--- config.mk ---
export PLATFORM = asap7
export DESIGN_NAME = prog_feeder
export DESIGN_NICKNAME = d
export VERILOG_FILES = /design/src/rtl/cpu_defs.sv /design/src/rtl/prog_feeder_mem.sv /design/src/rtl/prog_feeder.sv
export SDC_FILE = /design/constraint.sdc
export NUM_CORES = 1
export LEC_CHECK = 0
export ABC_AREA = 1
export BUFFER_PORTS_ARGS = -buffer_cell BUFx3_ASAP7_75t_R
export CORE_UTILIZATION = 35
export CORNER = TC
export DETAILED_ROUTE_END_ITERATION = 10
export PLACE_DENSITY = 0.55
export REMOVE_ABC_BUFFERS = 1
export SLEW_MARGIN = 40
export SYNTH_ARGS = -nofsm -noshare
export SYNTH_HDL_FRONTEND = slang
export SYNTH_SLANG_ARGS = --single-unit
export TNS_END_PERCENT = 10
--- constraint.sdc ---
# times in ps, capacitances in fF
create_clock -name clk -period 830 [get_ports clk]
set_input_delay 166 -clock clk [delete_from_list [all_inputs] [get_ports clk]]
set_output_delay 166 -clock clk [all_outputs]
set_load 0.5 [all_outputs]
--- src/rtl/cpu_defs.sv ---
// Shared definitions for the 8-bit CPU front end: feeder state encodings and byte constants.
package cpu_defs;

   localparam int unsigned SLOT_W = 8;

   localparam logic [SLOT_W-1:0] OPC_NOP = 8'h00;

   typedef enum logic [1:0] {
      FEEDER_LOAD_IDLE = 2'd0,
      FEEDER_LOAD      = 2'd1,
      FEEDER_OP        = 2'd2,
      FEEDER_IMM       = 2'd3
   } feeder_state_e;

endpackage : cpu_defs

--- src/rtl/prog_feeder_mem.sv ---
// Program image storage: flop array with synchronous write and registered read.
// The read register can be forced to a no-op so the CPU never sees stale or unloaded bytes.
module prog_feeder_mem
   import cpu_defs::*;
#(
   parameter int unsigned DEPTH  = 32,
   parameter int unsigned ADDR_W = 5
) (
   input  logic              clk,
   input  logic              rst_n,
   input  logic              i_we,
   input  logic [ADDR_W-1:0] i_waddr,
   input  logic [SLOT_W-1:0] i_wdata,
   input  logic [ADDR_W-1:0] i_raddr,
   input  logic              i_rd_zero,
   output logic [SLOT_W-1:0] o_rdata
);

   logic [SLOT_W-1:0] r_mem [DEPTH];
   logic [SLOT_W-1:0] r_rdata;

   // Image contents survive reset; only the host load rewrites them.
   always_ff @(posedge clk) begin
      if (i_we) begin
         r_mem[i_waddr] <= i_wdata;
      end
   end

   always_ff @(posedge clk or negedge rst_n) begin
      if (!rst_n) begin
         r_rdata <= OPC_NOP;
      end else if (i_rd_zero) begin
         r_rdata <= OPC_NOP;
      end else begin
         r_rdata <= r_mem[i_raddr];
      end
   end

   assign o_rdata = r_rdata;

endmodule : prog_feeder_mem

--- src/rtl/prog_feeder.sv ---
// Fetch stage of the 8-bit CPU: host loads a program image, CPU fetches opcode/immediate pairs by PC.
// Build option PROG_FEEDER_CHECKSUM_EN adds output chk, the XOR of all bytes accepted in the current load.
module prog_feeder
   import cpu_defs::*;
#(
   parameter int unsigned SLOTS = 16,
   parameter int unsigned AW    = 6
) (
   input  logic              clk,
   input  logic              rst_n,
   input  logic              load_en,
   input  logic              load_valid,
   input  logic [SLOT_W-1:0] load_data,
   output logic              load_ready,
   input  logic [AW-1:0]     cpu_pc,
   input  logic              cpu_fetch,
   output logic [SLOT_W-1:0] cpu_byte,
   output logic [6:0]        prog_len,
   output logic              past_end
`ifdef PROG_FEEDER_CHECKSUM_EN
   ,output logic [SLOT_W-1:0] chk
`endif
);

   localparam int unsigned SW    = $clog2(SLOTS);
   localparam int unsigned MW    = SW + 1;
   localparam int unsigned PW    = SW + 2;
   localparam int unsigned CMPW  = (AW > 7) ? AW : 7;
   localparam logic [PW-1:0] DEPTH = PW'(2 * SLOTS);

   feeder_state_e   r_state;
   logic [PW-1:0]   r_wr_ptr;
   logic [6:0]      r_prog_len;
   logic            r_load_ready;
   logic            r_past_end;
   logic            r_fetch_q;
   logic            r_pend;
   logic [SW-1:0]   r_cur_slot;

   logic            w_run;
   logic            w_enter_load;
   logic            w_accept;
   logic [PW-1:0]   w_wr_ptr_inc;
   logic [PW-1:0]   w_wr_ptr_nxt;
   logic [6:0]      w_prog_len_nxt;
   logic            w_pc_ovf;
   logic            w_pc_past;
   logic [SW-1:0]   w_slot_sel;
   logic [MW-1:0]   w_rd_addr;
   logic            w_rd_zero;

   assign w_run        = (r_state == FEEDER_OP) || (r_state == FEEDER_IMM);
   assign w_enter_load = load_en && (r_state != FEEDER_LOAD);
   assign w_accept     = (r_state == FEEDER_LOAD) && r_load_ready && load_valid;

   assign w_wr_ptr_inc   = r_wr_ptr + PW'(1);
   assign w_wr_ptr_nxt   = w_accept ? w_wr_ptr_inc : r_wr_ptr;
   assign w_prog_len_nxt = 7'(w_wr_ptr_nxt >> 1);

   // PCs beyond the memory saturate onto the last slot; past_end masks them anyway.
   assign w_pc_ovf   = CMPW'(cpu_pc) >= CMPW'(SLOTS);
   assign w_pc_past  = CMPW'(cpu_pc) >= CMPW'(r_prog_len);
   assign w_slot_sel = w_pc_ovf ? SW'(SLOTS - 1) : cpu_pc[SW-1:0];

   assign w_rd_addr = {r_cur_slot, (r_state == FEEDER_IMM)};
   assign w_rd_zero = r_past_end || !w_run;

   // Feeder FSM with load pointers and the delayed fetch handshake.
   always_ff @(posedge clk or negedge rst_n) begin
      if (!rst_n) begin
         r_state      <= FEEDER_LOAD_IDLE;
         r_wr_ptr     <= '0;
         r_prog_len   <= '0;
         r_load_ready <= 1'b0;
         r_past_end   <= 1'b1;
         r_fetch_q    <= 1'b0;
         r_pend       <= 1'b0;
         r_cur_slot   <= '0;
      end else begin
         r_fetch_q <= cpu_fetch && w_run && !load_en;
         if (w_enter_load) begin
            r_state      <= FEEDER_LOAD;
            r_wr_ptr     <= '0;
            r_prog_len   <= '0;
            r_load_ready <= 1'b1;
            r_past_end   <= 1'b1;
            r_pend       <= 1'b0;
         end else begin
            case (r_state)
               FEEDER_LOAD: begin
                  r_wr_ptr   <= w_wr_ptr_nxt;
                  r_prog_len <= w_prog_len_nxt;
                  if (!load_en) begin
                     r_state      <= FEEDER_OP;
                     r_cur_slot   <= '0;
                     r_past_end   <= (w_prog_len_nxt == 7'd0);
                     r_load_ready <= 1'b0;
                  end else begin
                     r_load_ready <= (w_wr_ptr_nxt < DEPTH);
                  end
               end
               FEEDER_OP: begin
                  r_state <= FEEDER_IMM;
                  if (r_fetch_q) begin
                     r_pend <= 1'b1;
                  end
               end
               FEEDER_IMM: begin
                  if (r_fetch_q || r_pend) begin
                     r_state    <= FEEDER_OP;
                     r_cur_slot <= w_slot_sel;
                     r_past_end <= w_pc_past;
                     r_pend     <= 1'b0;
                  end
               end
               default: begin
                  r_state <= FEEDER_LOAD_IDLE;
               end
            endcase
         end
      end
   end

`ifdef PROG_FEEDER_CHECKSUM_EN
   logic [SLOT_W-1:0] r_chk;

   // Running XOR over the bytes of the image currently being loaded.
   always_ff @(posedge clk or negedge rst_n) begin
      if (!rst_n) begin
         r_chk <= '0;
      end else if (w_enter_load) begin
         r_chk <= '0;
      end else if (w_accept) begin
         r_chk <= r_chk ^ load_data;
      end
   end

   assign chk = r_chk;
`endif

   prog_feeder_mem #(
      .DEPTH  (2 * SLOTS),
      .ADDR_W (MW)
   ) u_mem (
      .clk       (clk),
      .rst_n     (rst_n),
      .i_we      (w_accept),
      .i_waddr   (r_wr_ptr[MW-1:0]),
      .i_wdata   (load_data),
      .i_raddr   (w_rd_addr),
      .i_rd_zero (w_rd_zero),
      .o_rdata   (cpu_byte)
   );

   assign load_ready = r_load_ready;
   assign prog_len   = r_prog_len;
   assign past_end   = r_past_end;

endmodule : prog_feeder
==> impl_metrics.toml, run 1 <==
[synth]
synthCells = 1724
ys_warn_count = 1
netlist.area_leader.share_pct = 34.7
synth_cell_types = 36
async_reset_ff_share_pct = 8.57
synth_top_area_cell = "DFFHQNx1"
ys_seq_elements = 280
synthesis.area_sq_um = 215
synth_area_leaders = "DFFHQNx1, NOR2x1, NAND2x1"
yosysSeqAreaShare_pct = 39.0
syn_avg_cell_area_sq_um = 0.125
synth_ff_type = "DFFHQNx1"

[timing]
max-slew-margin-rel_pct = 44.7
fmax_mhz = 2270
fin_worst_skew_ps = 9.03
period_minus_slack_ps = 441
grt_setup_unrepaired = "false"
drv_slew = 0
finalSetupViolations = 0
fin_crit_sh_pct = 53.1
worst_pin_slew_ps = 177
timing.final.hold_violations = 0

[power_and_ir_drop]
intPower_w = 0.000681
seq_power_share_pct = 44.7
p_leak_nw = 206
powerDensity_mw_per_mm2 = 4440
swShare_pct = 31.5
power_frac_comb_pct = 23.1
power_w = 0.000994
p_switching_w = 0.000313
p_clk_share_pct = 32.2
ir_drop_mv = 1.93

[layout]
fin_nets = 1705
final_common_cell = "DFFHQNx1"
syn2layout_area_growth_pct = 4.17
layout_common_cells = "DFFHQNx1, NOR2x1, NAND2x1"
drive_gt1_share_pct = 13.7
diodes = 0
final_util_pct = 36.8
fillers = 2954

[global_route]
grt.total_usage_pct = 7.95
grt_max_degree = 78
grt_first_pass_wirelength_um = 7110
grt_overflow = 0
grt_pass1_vias = 12321

[min_path]
hold_path_class = "reg -> reg"

[placement]
dpl.hpwl_um = 3000
gp_congestion = 0.550
portBuffers = 33

[setup_path]
crit_cells = 11
path_max_fanout = 47
crit_top_cell = "AOI21x1"
slowest_delay_ps = 63
path_delay_family = "buffers and inverters"
crit_buf_inv = 4
arrival_ps = 517
crit_type = "reg -> reg"
cp_cell_sequence = "BUFx3 -> NOR2x2 -> BUFx10 -> BUFx24 -> BUFx24 -> NAND2x1 -> AOI21x1 -> OAI21x1 -> AOI21x1 -> OAI21x1 -> AOI21x1"
startpoint = "r_state[0]"
crit_end = "u_mem.o_rdata[2]"
rrSetupSlack_ps = 389
crit_path_end_kind = "register"
r2r_start = "r_state[0]"
critPathLaunchType = "register"
r2r-end = "u_mem.o_rdata[2]"
worst_r2r_path_depth = 11
cp_slowest_cell = "DFFASRHQNx1"
worstPathRequired_ps = 906

[drt]
ant_nets = 0
m2_length_um = 2140
wirelength_um = 4710
vias = 13845
drc_errors = 0
drt_iter0_markers = 178
avgRoutedWirePerCell_um = 2.51
first_pass_iters = 3
vias_per_cell = 7.36
dr_wl_m3_um = 2180
dr_wl_m4_um = 336

[run_status]
status = "finished, final reports clean"

[run]
maxCapViolCount = 0

[cts]
cts-resized-gates = 0
clock-sinks = 280
cts_tree = "done"
htreeDepth = 1
clk_latency_ps = 90
clkTransAtPathRegs_ps = 17
hold_buffers = 0
clockBufferDepth = 3
cts_buffers = 18
cts_setup_buffers = 0
root_buffer = "BUFx8"

[floorplanning]
die_h_um = 26.8
core_area_sq_um = 608
die_x_um = 26.8
start_util_pct = 35.4
ios = 36
dieArea_sq_um = 717
std_cell_rows = 91
## cell usage after synthesis (2+ instances only)
| library cell | instances |
|---|---|
| AND2x2 | 11 |
| AND3x1 | 13 |
| AO21x1 | 188 |
| AO21x2 | 2 |
| AO22x1 | 5 |
| AOI211x1 | 9 |
| AOI21x1 | 130 |
| AOI221x1 | 4 |
| BUFx2 | 90 |
| BUFx3 | 24 |
| BUFx4 | 3 |
| BUFx6f | 14 |
| DFFASRHQNx1 | 24 |
| DFFHQNx1 | 256 |
| INVx1 | 185 |
| INVx2 | 5 |
| NAND2x1 | 216 |
| NAND2x2 | 16 |
| NOR2x1 | 234 |
| NOR2x2 | 5 |
| NOR3x1 | 5 |
| OA21x2 | 100 |
| OAI21x1 | 155 |
| OR3x1 | 16 |
| OR4x1 | 2 |
| XOR2x2 | 2 |
## worst min path at each step
stage | startpoint | to | slack [ps] | depth (start not counted)
2_1_floorplan | u_mem.r_mem[13][3] | u_mem.r_mem[13][3] | 63 | 2
3_3_place_gp | u_mem.r_mem[25][5] | u_mem.r_mem[25][5] | 65 | 2
5_1_grt | u_mem.r_mem[25][5] | u_mem.r_mem[25][5] | 67 | 2
6_report | u_mem.r_mem[9][3] | u_mem.r_mem[9][3] | 65 | 2
3_5_place_dp | u_mem.r_mem[25][5] | u_mem.r_mem[25][5] | 65 | 2
4_1_cts | u_mem.r_mem[25][5] | u_mem.r_mem[25][5] | 65 | 2
## metrics by stage
stage	hold slack (ps)	TNS, ps	setup WS (ps)	cell area, sq um	std cells
floorplan	63.4	-4362	-492	204	1615
global placement	64.7	0	368	214	1841
detailed placement	64.6	0	369	216	1846
CTS	65.0	0	405	223	1878
global route	66.7	0	380	224	1880
finish	65.3	0	389	224	1880
## routing by layer
layer | GRT usage (%) | part of all wire [%] | up-vias
M3 | 15.6 | 46 | 588
M2 | 20.7 | 45 | 7799
M4 | 1.50 | 7.1 | 43
M6 | 0 | 0 | 0
M5 | 0.858 | 1.3 | 0
M1 | - | - | 5415
M7 | 0 | 0 | -
## state kept, by name, summed over array words and instances, names as in the netlist
signal	flops
r_fetch_q	1
u_mem.r_mem	256
r_wr_ptr	5
prog_len	1
r_cur_slot	4
load_ready	1
u_mem.o_rdata	8
past_end	1
r_state	2
r_pend	1
## worst min-delay path: stages, from the launching register on
cell	delay [ps]
DFFHQNx1	53
NAND2x1	10
OA21x2	16
## logic make-up after synthesis
family	synth area share, %
compound gates	29.5
simple gates	22.0
buf+inv	9.24
flops	39.0
xor+xnor	0.224
other cells	0.0407
## power by group through the flow
stage	combinational [W]	sequential [W]	clock, W
finish	0.000230	0.000445	0.000320
global route	0.000241	0.000445	0.000335
CTS	0.000228	0.000445	0.000324
detailed placement	0.000227	0.000458	0
global placement	0.000220	0.000458	0
floorplan	0.000172	0.000478	0
## layout make-up
class | instances | area, sq um | area share, %
timing repair buffer | 51 | 6.49 | 2.90
clock buffer | 28 | 6.75 | 3.02
clock inverter | 4 | 0.598 | 0.267
tie | 26 | 1.14 | 0.508
inverter | 191 | 8.63 | 3.86
sequential | 280 | 83.7 | 37.4
tap | 182 | 5.31 | 2.37
multi-input combinational | 1118 | 111 | 49.7
Power figures use the tool's default switching activity.
==> inputs of run 2 (changes only) <==
Settings changed: ABC_AREA 1 to 0.
Clock period 830 ps to 440 ps, I/O delays scaled along.
==> run 2 against run 1 <==
Net effect: clock skew rose by 1.3 ps; setup slack got worse by 380 ps; worst hold slack got worse by 58 ps; critical path depth fell by 2; synthesized area fell by 11%; largest power group unchanged; die area fell by 11%; highest routed layer unchanged; total power rose by 120%; sequential cell count did not move; synthesized cell count fell by 17%; core utilization barely moved.
==> impl_metrics.toml, run 2 <==
[run_status]
status = "finished, final reports clean"

[synth]
synth_top_area_cell = "DFFHQNx1"
ys_warn_count = 1
netlist.area_leader.share_pct = 39.3
syn_avg_cell_area_sq_um = 0.132
yosysSeqAreaShare_pct = 44.0
synthCells = 1436
async_reset_ff_share_pct = 8.57
synth_ff_type = "DFFHQNx1"
ys_seq_elements = 280
synth_cell_types = 40
synth_area_leaders = "DFFHQNx1, AO21x1, NOR2x1"
synth_most_common_cell = "AO21x1"
yosys-top-cells-count = "AO21x1, DFFHQNx1, NOR2x1"
synthesis.area_sq_um = 190

[timing]
max-slew-margin-rel_pct = 52.0
fmax_mhz = 2340
grt_setup_unrepaired = "false"
drv_slew = 0
worst_pin_slew_ps = 154
fin_crit_sh_pct = 97.1
timing.final.hold_violations = 0
period_minus_slack_ps = 427
fin_worst_skew_ps = 10.3
finalSetupViolations = 0

[drt]
first_pass_iters = 5
m2_length_um = 2040
drc_errors = 0
wirelength_um = 4580
vias = 12733
vias_per_cell = 7.98
dr_wl_m4_um = 334
dr_wl_m3_um = 2130
drt_iter0_markers = 228
ant_nets = 0
avgRoutedWirePerCell_um = 2.87

[global_route]
grt_first_pass_wirelength_um = 6710
grt_overflow = 0
grt.total_usage_pct = 8.39
grt_pass1_vias = 10794
grt_max_degree = 59

[setup_path]
arrival_ps = 490
rrSetupSlack_ps = 13
worstPathRequired_ps = 503
path_delay_family = "buffers and inverters"
slowest_delay_ps = 70
crit_buf_inv = 3
critPathLaunchType = "register"
crit_type = "reg -> reg"
cp_slowest_cell = "DFFASRHQNx1"
crit_path_end_kind = "register"
cp_cell_sequence = "BUFx10 -> NOR2x1 -> BUFx10 -> BUFx24 -> AND2x2 -> AOI21x1 -> AO221x1 -> AO21x1 -> AO21x1"
path_max_fanout = 49

[layout]
layout_common_cells = "AO21x1, NOR2x1, DFFHQNx1"
final_common_cell = "AO21x1"
drive_gt1_share_pct = 15.4
final_area_sq_um = 199
stdcell_count = 1595
syn2layout_area_growth_pct = 4.62
fillers = 2529
fin_nets = 1432
largest_reg_flops = 256
largest_register = "u_mem.r_mem"
diodes = 0

[floorplanning]
dieArea_sq_um = 640
die_x_um = 25.3
core_area_sq_um = 540
start_util_pct = 35.2
die_h_um = 25.3
ios = 36
std_cell_rows = 86

[run]
maxCapViolCount = 0

[cts]
root_buffer = "BUFx8"
htreeDepth = 1
cts-resized-gates = 0
cts_setup_buffers = 0
hold_buffers = 0
cts_tree = "done"
clock-sinks = 280
clk_latency_ps = 88
clockBufferDepth = 3
cts_buffers = 17
clkTransAtPathRegs_ps = 18

[power_and_ir_drop]
powerDensity_mw_per_mm2 = 11100
ir_drop_mv = 3.19
p_leak_nw = 166

[placement]
dpl.hpwl_um = 3020
dp.cells = 1565
gp_congestion = 0.568
portBuffers = 33
dpl_cell_area_sq_um = 191

[min_path]
hold_path_class = "in -> async"
[run 2: changes by cell type in the layout (fill, tap and decap cells not counted), moves of 83 or more]
cell and delta:
AOI21x1 -115, OAI21x1 -111, AO21x1 +114, OA21x2 -83, INVx1 -151, NAND2x1 -131
[run 2: path summary, 6_finish.rpt]
path,from,endpoint,cells past startpoint
setup reg to reg,r_state[1],u_mem.o_rdata[1],9
setup / recovery,r_state[1],u_mem.o_rdata[1],9
max in group asynchronous,rst_n,past_end,1
min in group clk,cpu_fetch,r_fetch_q,2
hold reg to reg,u_mem.r_mem[31][7],u_mem.r_mem[31][7],1
hold / removal,rst_n,r_wr_ptr[0],1
[run 2: cell type report]
| cell class | instances | area (sq um) | area share, % |
|---|---|---|---|
| tie | 26 | 1.14 | 0.572 |
| clock buffer | 24 | 6.43 | 3.23 |
| clock inverter | 5 | 0.642 | 0.323 |
| sequential | 280 | 83.7 | 42.1 |
| multi-input combinational | 997 | 94.5 | 47.5 |
| tap | 172 | 5.02 | 2.52 |
| timing repair buffer | 61 | 6.09 | 3.06 |
| inverter | 30 | 1.34 | 0.674 |
[run 2: cells by family (layout without fill, tap and decap cells)]
| kind of cell | Yosys count | after routing | share of synthesized area [%] |
|---|---|---|---|
| buffers and inverters | 157 | 120 | 6.20 |
| AOI/OAI and AO/OA | 464 | 464 | 24.3 |
| and+or+nand+nor | 529 | 529 | 25.1 |
| adders and majority gates | 2 | 2 | 0.138 |
| xor gates and xnor gates | 2 | 2 | 0.169 |
| other | 2 | 26 | 0.0460 |
| DFF | 280 | 280 | 44.0 |
[run 2: metal layers]
layer / share of wire, % / vias up / track usage (%)
M7: 0 / - / 0
M6: 0 / 0 / 0
M5: 1.4 / 0 / 1.17
M4: 7.3 / 60 / 1.08
M3: 47 / 634 / 16.4
M2: 45 / 7219 / 22.0
M1: - / 4820 / -
[run 2: report_power, final]
| group | switching (W) | internal (W) |
|---|---|---|
| combinational | 0.000246 | 0.000287 |
| sequential | 0.000118 | 0.000963 |
| clock | 0.000273 | 0.000313 |
[run 2: per-stage QoR]
stage / hold slack, ps / worst slack, ps / setup TNS (ps) / total power, W / utilization [%]
final: 7.23 / 12.7 / 0 / 0.00220 / 36.8
after global routing: 1.93 / 2.44 / 0 / 0.00226 / 36.8
after CTS: 6.92 / 57.1 / 0 / 0.00221 / 36.7
after detailed placement: 53.7 / 63.3 / 0 / 0.00163 / 35.4
after global placement: 52.1 / 69.4 / 0 / 0.00163 / 35.4
after floorplan: 50.2 / -389 / -4362 / 0.00152 / -
==> inputs of run 3 (changes only) <==
Settings changed: CORE_MARGIN set to 1.5.
==> run 3 against run 2 <==
Net effect: global-route usage is 0.74 points lower; register-to-register slack better by 42 ps; sequential cell count stayed put; non-clock buffer count is 3 higher; first-iteration DRC count is 18% higher; sequential share of layout area is 0.15 points higher; combinational power is 0.7% higher; final cell count is 0.13% higher; clock skew is 0.55 ps lower; total power is 1.2% lower; core utilization is 0.30 points higher; critical endpoint is now u_mem.o_rdata[0]; largest cell class unchanged; largest power group unchanged; highest routed layer unchanged.
==> impl_metrics.toml, run 3 (synthesis gave the netlist of run 2 again) <==
[run_status]
status = "finished, final reports clean"

[power_and_ir_drop]
seq_power_share_pct = 49.4
swShare_pct = 28.9
p_leak_nw = 166
powerDensity_mw_per_mm2 = 11000
ir_drop_mv = 3.37
intPower_w = 0.00155
p_clk_share_pct = 25.9
power_frac_comb_pct = 24.7
p_switching_w = 0.000628
power_w = 0.00218

[layout]
final_util_pct = 37.1
largest_register = "u_mem.r_mem"
fin_nets = 1435
layout_common_cells = "AO21x1, NOR2x1, DFFHQNx1"
largest_reg_flops = 256
final_common_cell = "AO21x1"
syn2layout_area_growth_pct = 4.26
drive_gt1_share_pct = 15.6
diodes = 0
stdcell_count = 1597

[drt]
drt_iter0_markers = 268
wirelength_um = 4540
first_pass_iters = 4
vias_per_cell = 8.01
vias = 12789
avgRoutedWirePerCell_um = 2.84
drc_errors = 0
ant_nets = 0

[min_path]
hold_path_class = "in -> async"

[cts]
root_buffer = "BUFx8"
cts_setup_buffers = 0
cts_tree = "done"
clockBufferDepth = 3
clkTransAtPathRegs_ps = 16
clk_latency_ps = 88
cts_buffers = 17
cts-resized-gates = 0
hold_buffers = 0
htreeDepth = 1
clock-sinks = 280

[global_route]
grt_first_pass_wirelength_um = 6690
grt_pass1_vias = 11034
grt.total_usage_pct = 7.66
grt_overflow = 0
grt_max_degree = 58

[floorplanning]
die_x_um = 26.3
core_area_sq_um = 534
dieArea_sq_um = 692
die_h_um = 26.3
ios = 36
std_cell_rows = 85
start_util_pct = 35.6

[timing]
fin_crit_sh_pct = 87.6
fmax_mhz = 2600
period_minus_slack_ps = 385
finalSetupViolations = 0
grt_setup_unrepaired = "false"
fin_worst_skew_ps = 9.79
drv_slew = 0
setup_ws_ps = 54.7
max-slew-margin-rel_pct = 53.1
worst_pin_slew_ps = 150
timing.final.hold_violations = 0

[placement]
place_ws_ps = 82.2
dp.cells = 1567
dpl.hpwl_um = 2980
portBuffers = 33
gp_congestion = 0.573

[setup_path]
startpoint = "r_state[1]"
r2r-end = "u_mem.o_rdata[0]"
worstPathRequired_ps = 504
rrSetupSlack_ps = 55
worst_r2r_path_depth = 7
critPathLaunchType = "register"
arrival_ps = 449
r2r_start = "r_state[1]"
crit_path_end_kind = "register"
crit_type = "reg -> reg"
path_max_fanout = 57

[run]
maxCapViolCount = 0
-- run 3: per-layer routing --
| layer | wire length, um | vias up | GRT usage (%) | part of all wire [%] |
|---|---|---|---|---|
| M5 | 67 | 0 | 1.10 | 1.5 |
| M6 | 0 | 0 | 0 | 0 |
| M3 | 2070 | 637 | 14.8 | 46 |
| M4 | 332 | 66 | 1.24 | 7.3 |
| M1 | - | 4827 | - | - |
| M7 | 0 | - | 0 | 0 |
| M2 | 2070 | 7259 | 20.1 | 46 |
-- run 3: worst max-delay path: stages, from the launching register on --
cell and delay, ps:
DFFASRHQNx1 96, NOR2x1 39, BUFx10 41, AND2x2 49, AOI21x1 13, AO221x1 29
AO21x1 25, AO21x1 22
-- run 3: per-stage QoR --
stage | hold slack (ps) | TNS (ps) | instance area (sq um)
after global placement | 52.6 | 0 | 192
after global routing | 1.32 | 0 | 198
final | 7.37 | 0 | 198
after detailed placement | 53.0 | 0 | 192
after CTS | 5.63 | 0 | 198
after floorplan | 50.2 | -4362 | 181
-- run 3: how the worst max path moves through the flow --
stage | cells past startpoint | end
floorplan | 6 | u_mem.o_rdata[0]
global placement | 7 | u_mem.o_rdata[2]
detailed placement | 7 | u_mem.o_rdata[5]
CTS | 2 | prog_len[0]
global route | 7 | u_mem.o_rdata[6]
finish | 7 | u_mem.o_rdata[0]
-- run 3: power groups by stage --
stage | combinational, W | sequential, W | clock, W
6_report | 0.000538 | 0.00107 | 0.000564
5_1_grt | 0.000564 | 0.00108 | 0.000591
4_1_cts | 0.000537 | 0.00108 | 0.000570
3_5_place_dp | 0.000535 | 0.00110 | 0
3_3_place_gp | 0.000533 | 0.00110 | 0
2_1_floorplan | 0.000423 | 0.00110 | 0
-- run 3: cell type report --
cell class	count	area, sq um
repair buffers	64	6.01
tie cells	26	1.14
well taps	170	4.96
inverters	30	1.34
clock buffers	27	6.24
clock inverters	3	0.292
fillers	2515	336
multi-input cells	997	94.5
flip-flops and latches	280	83.7
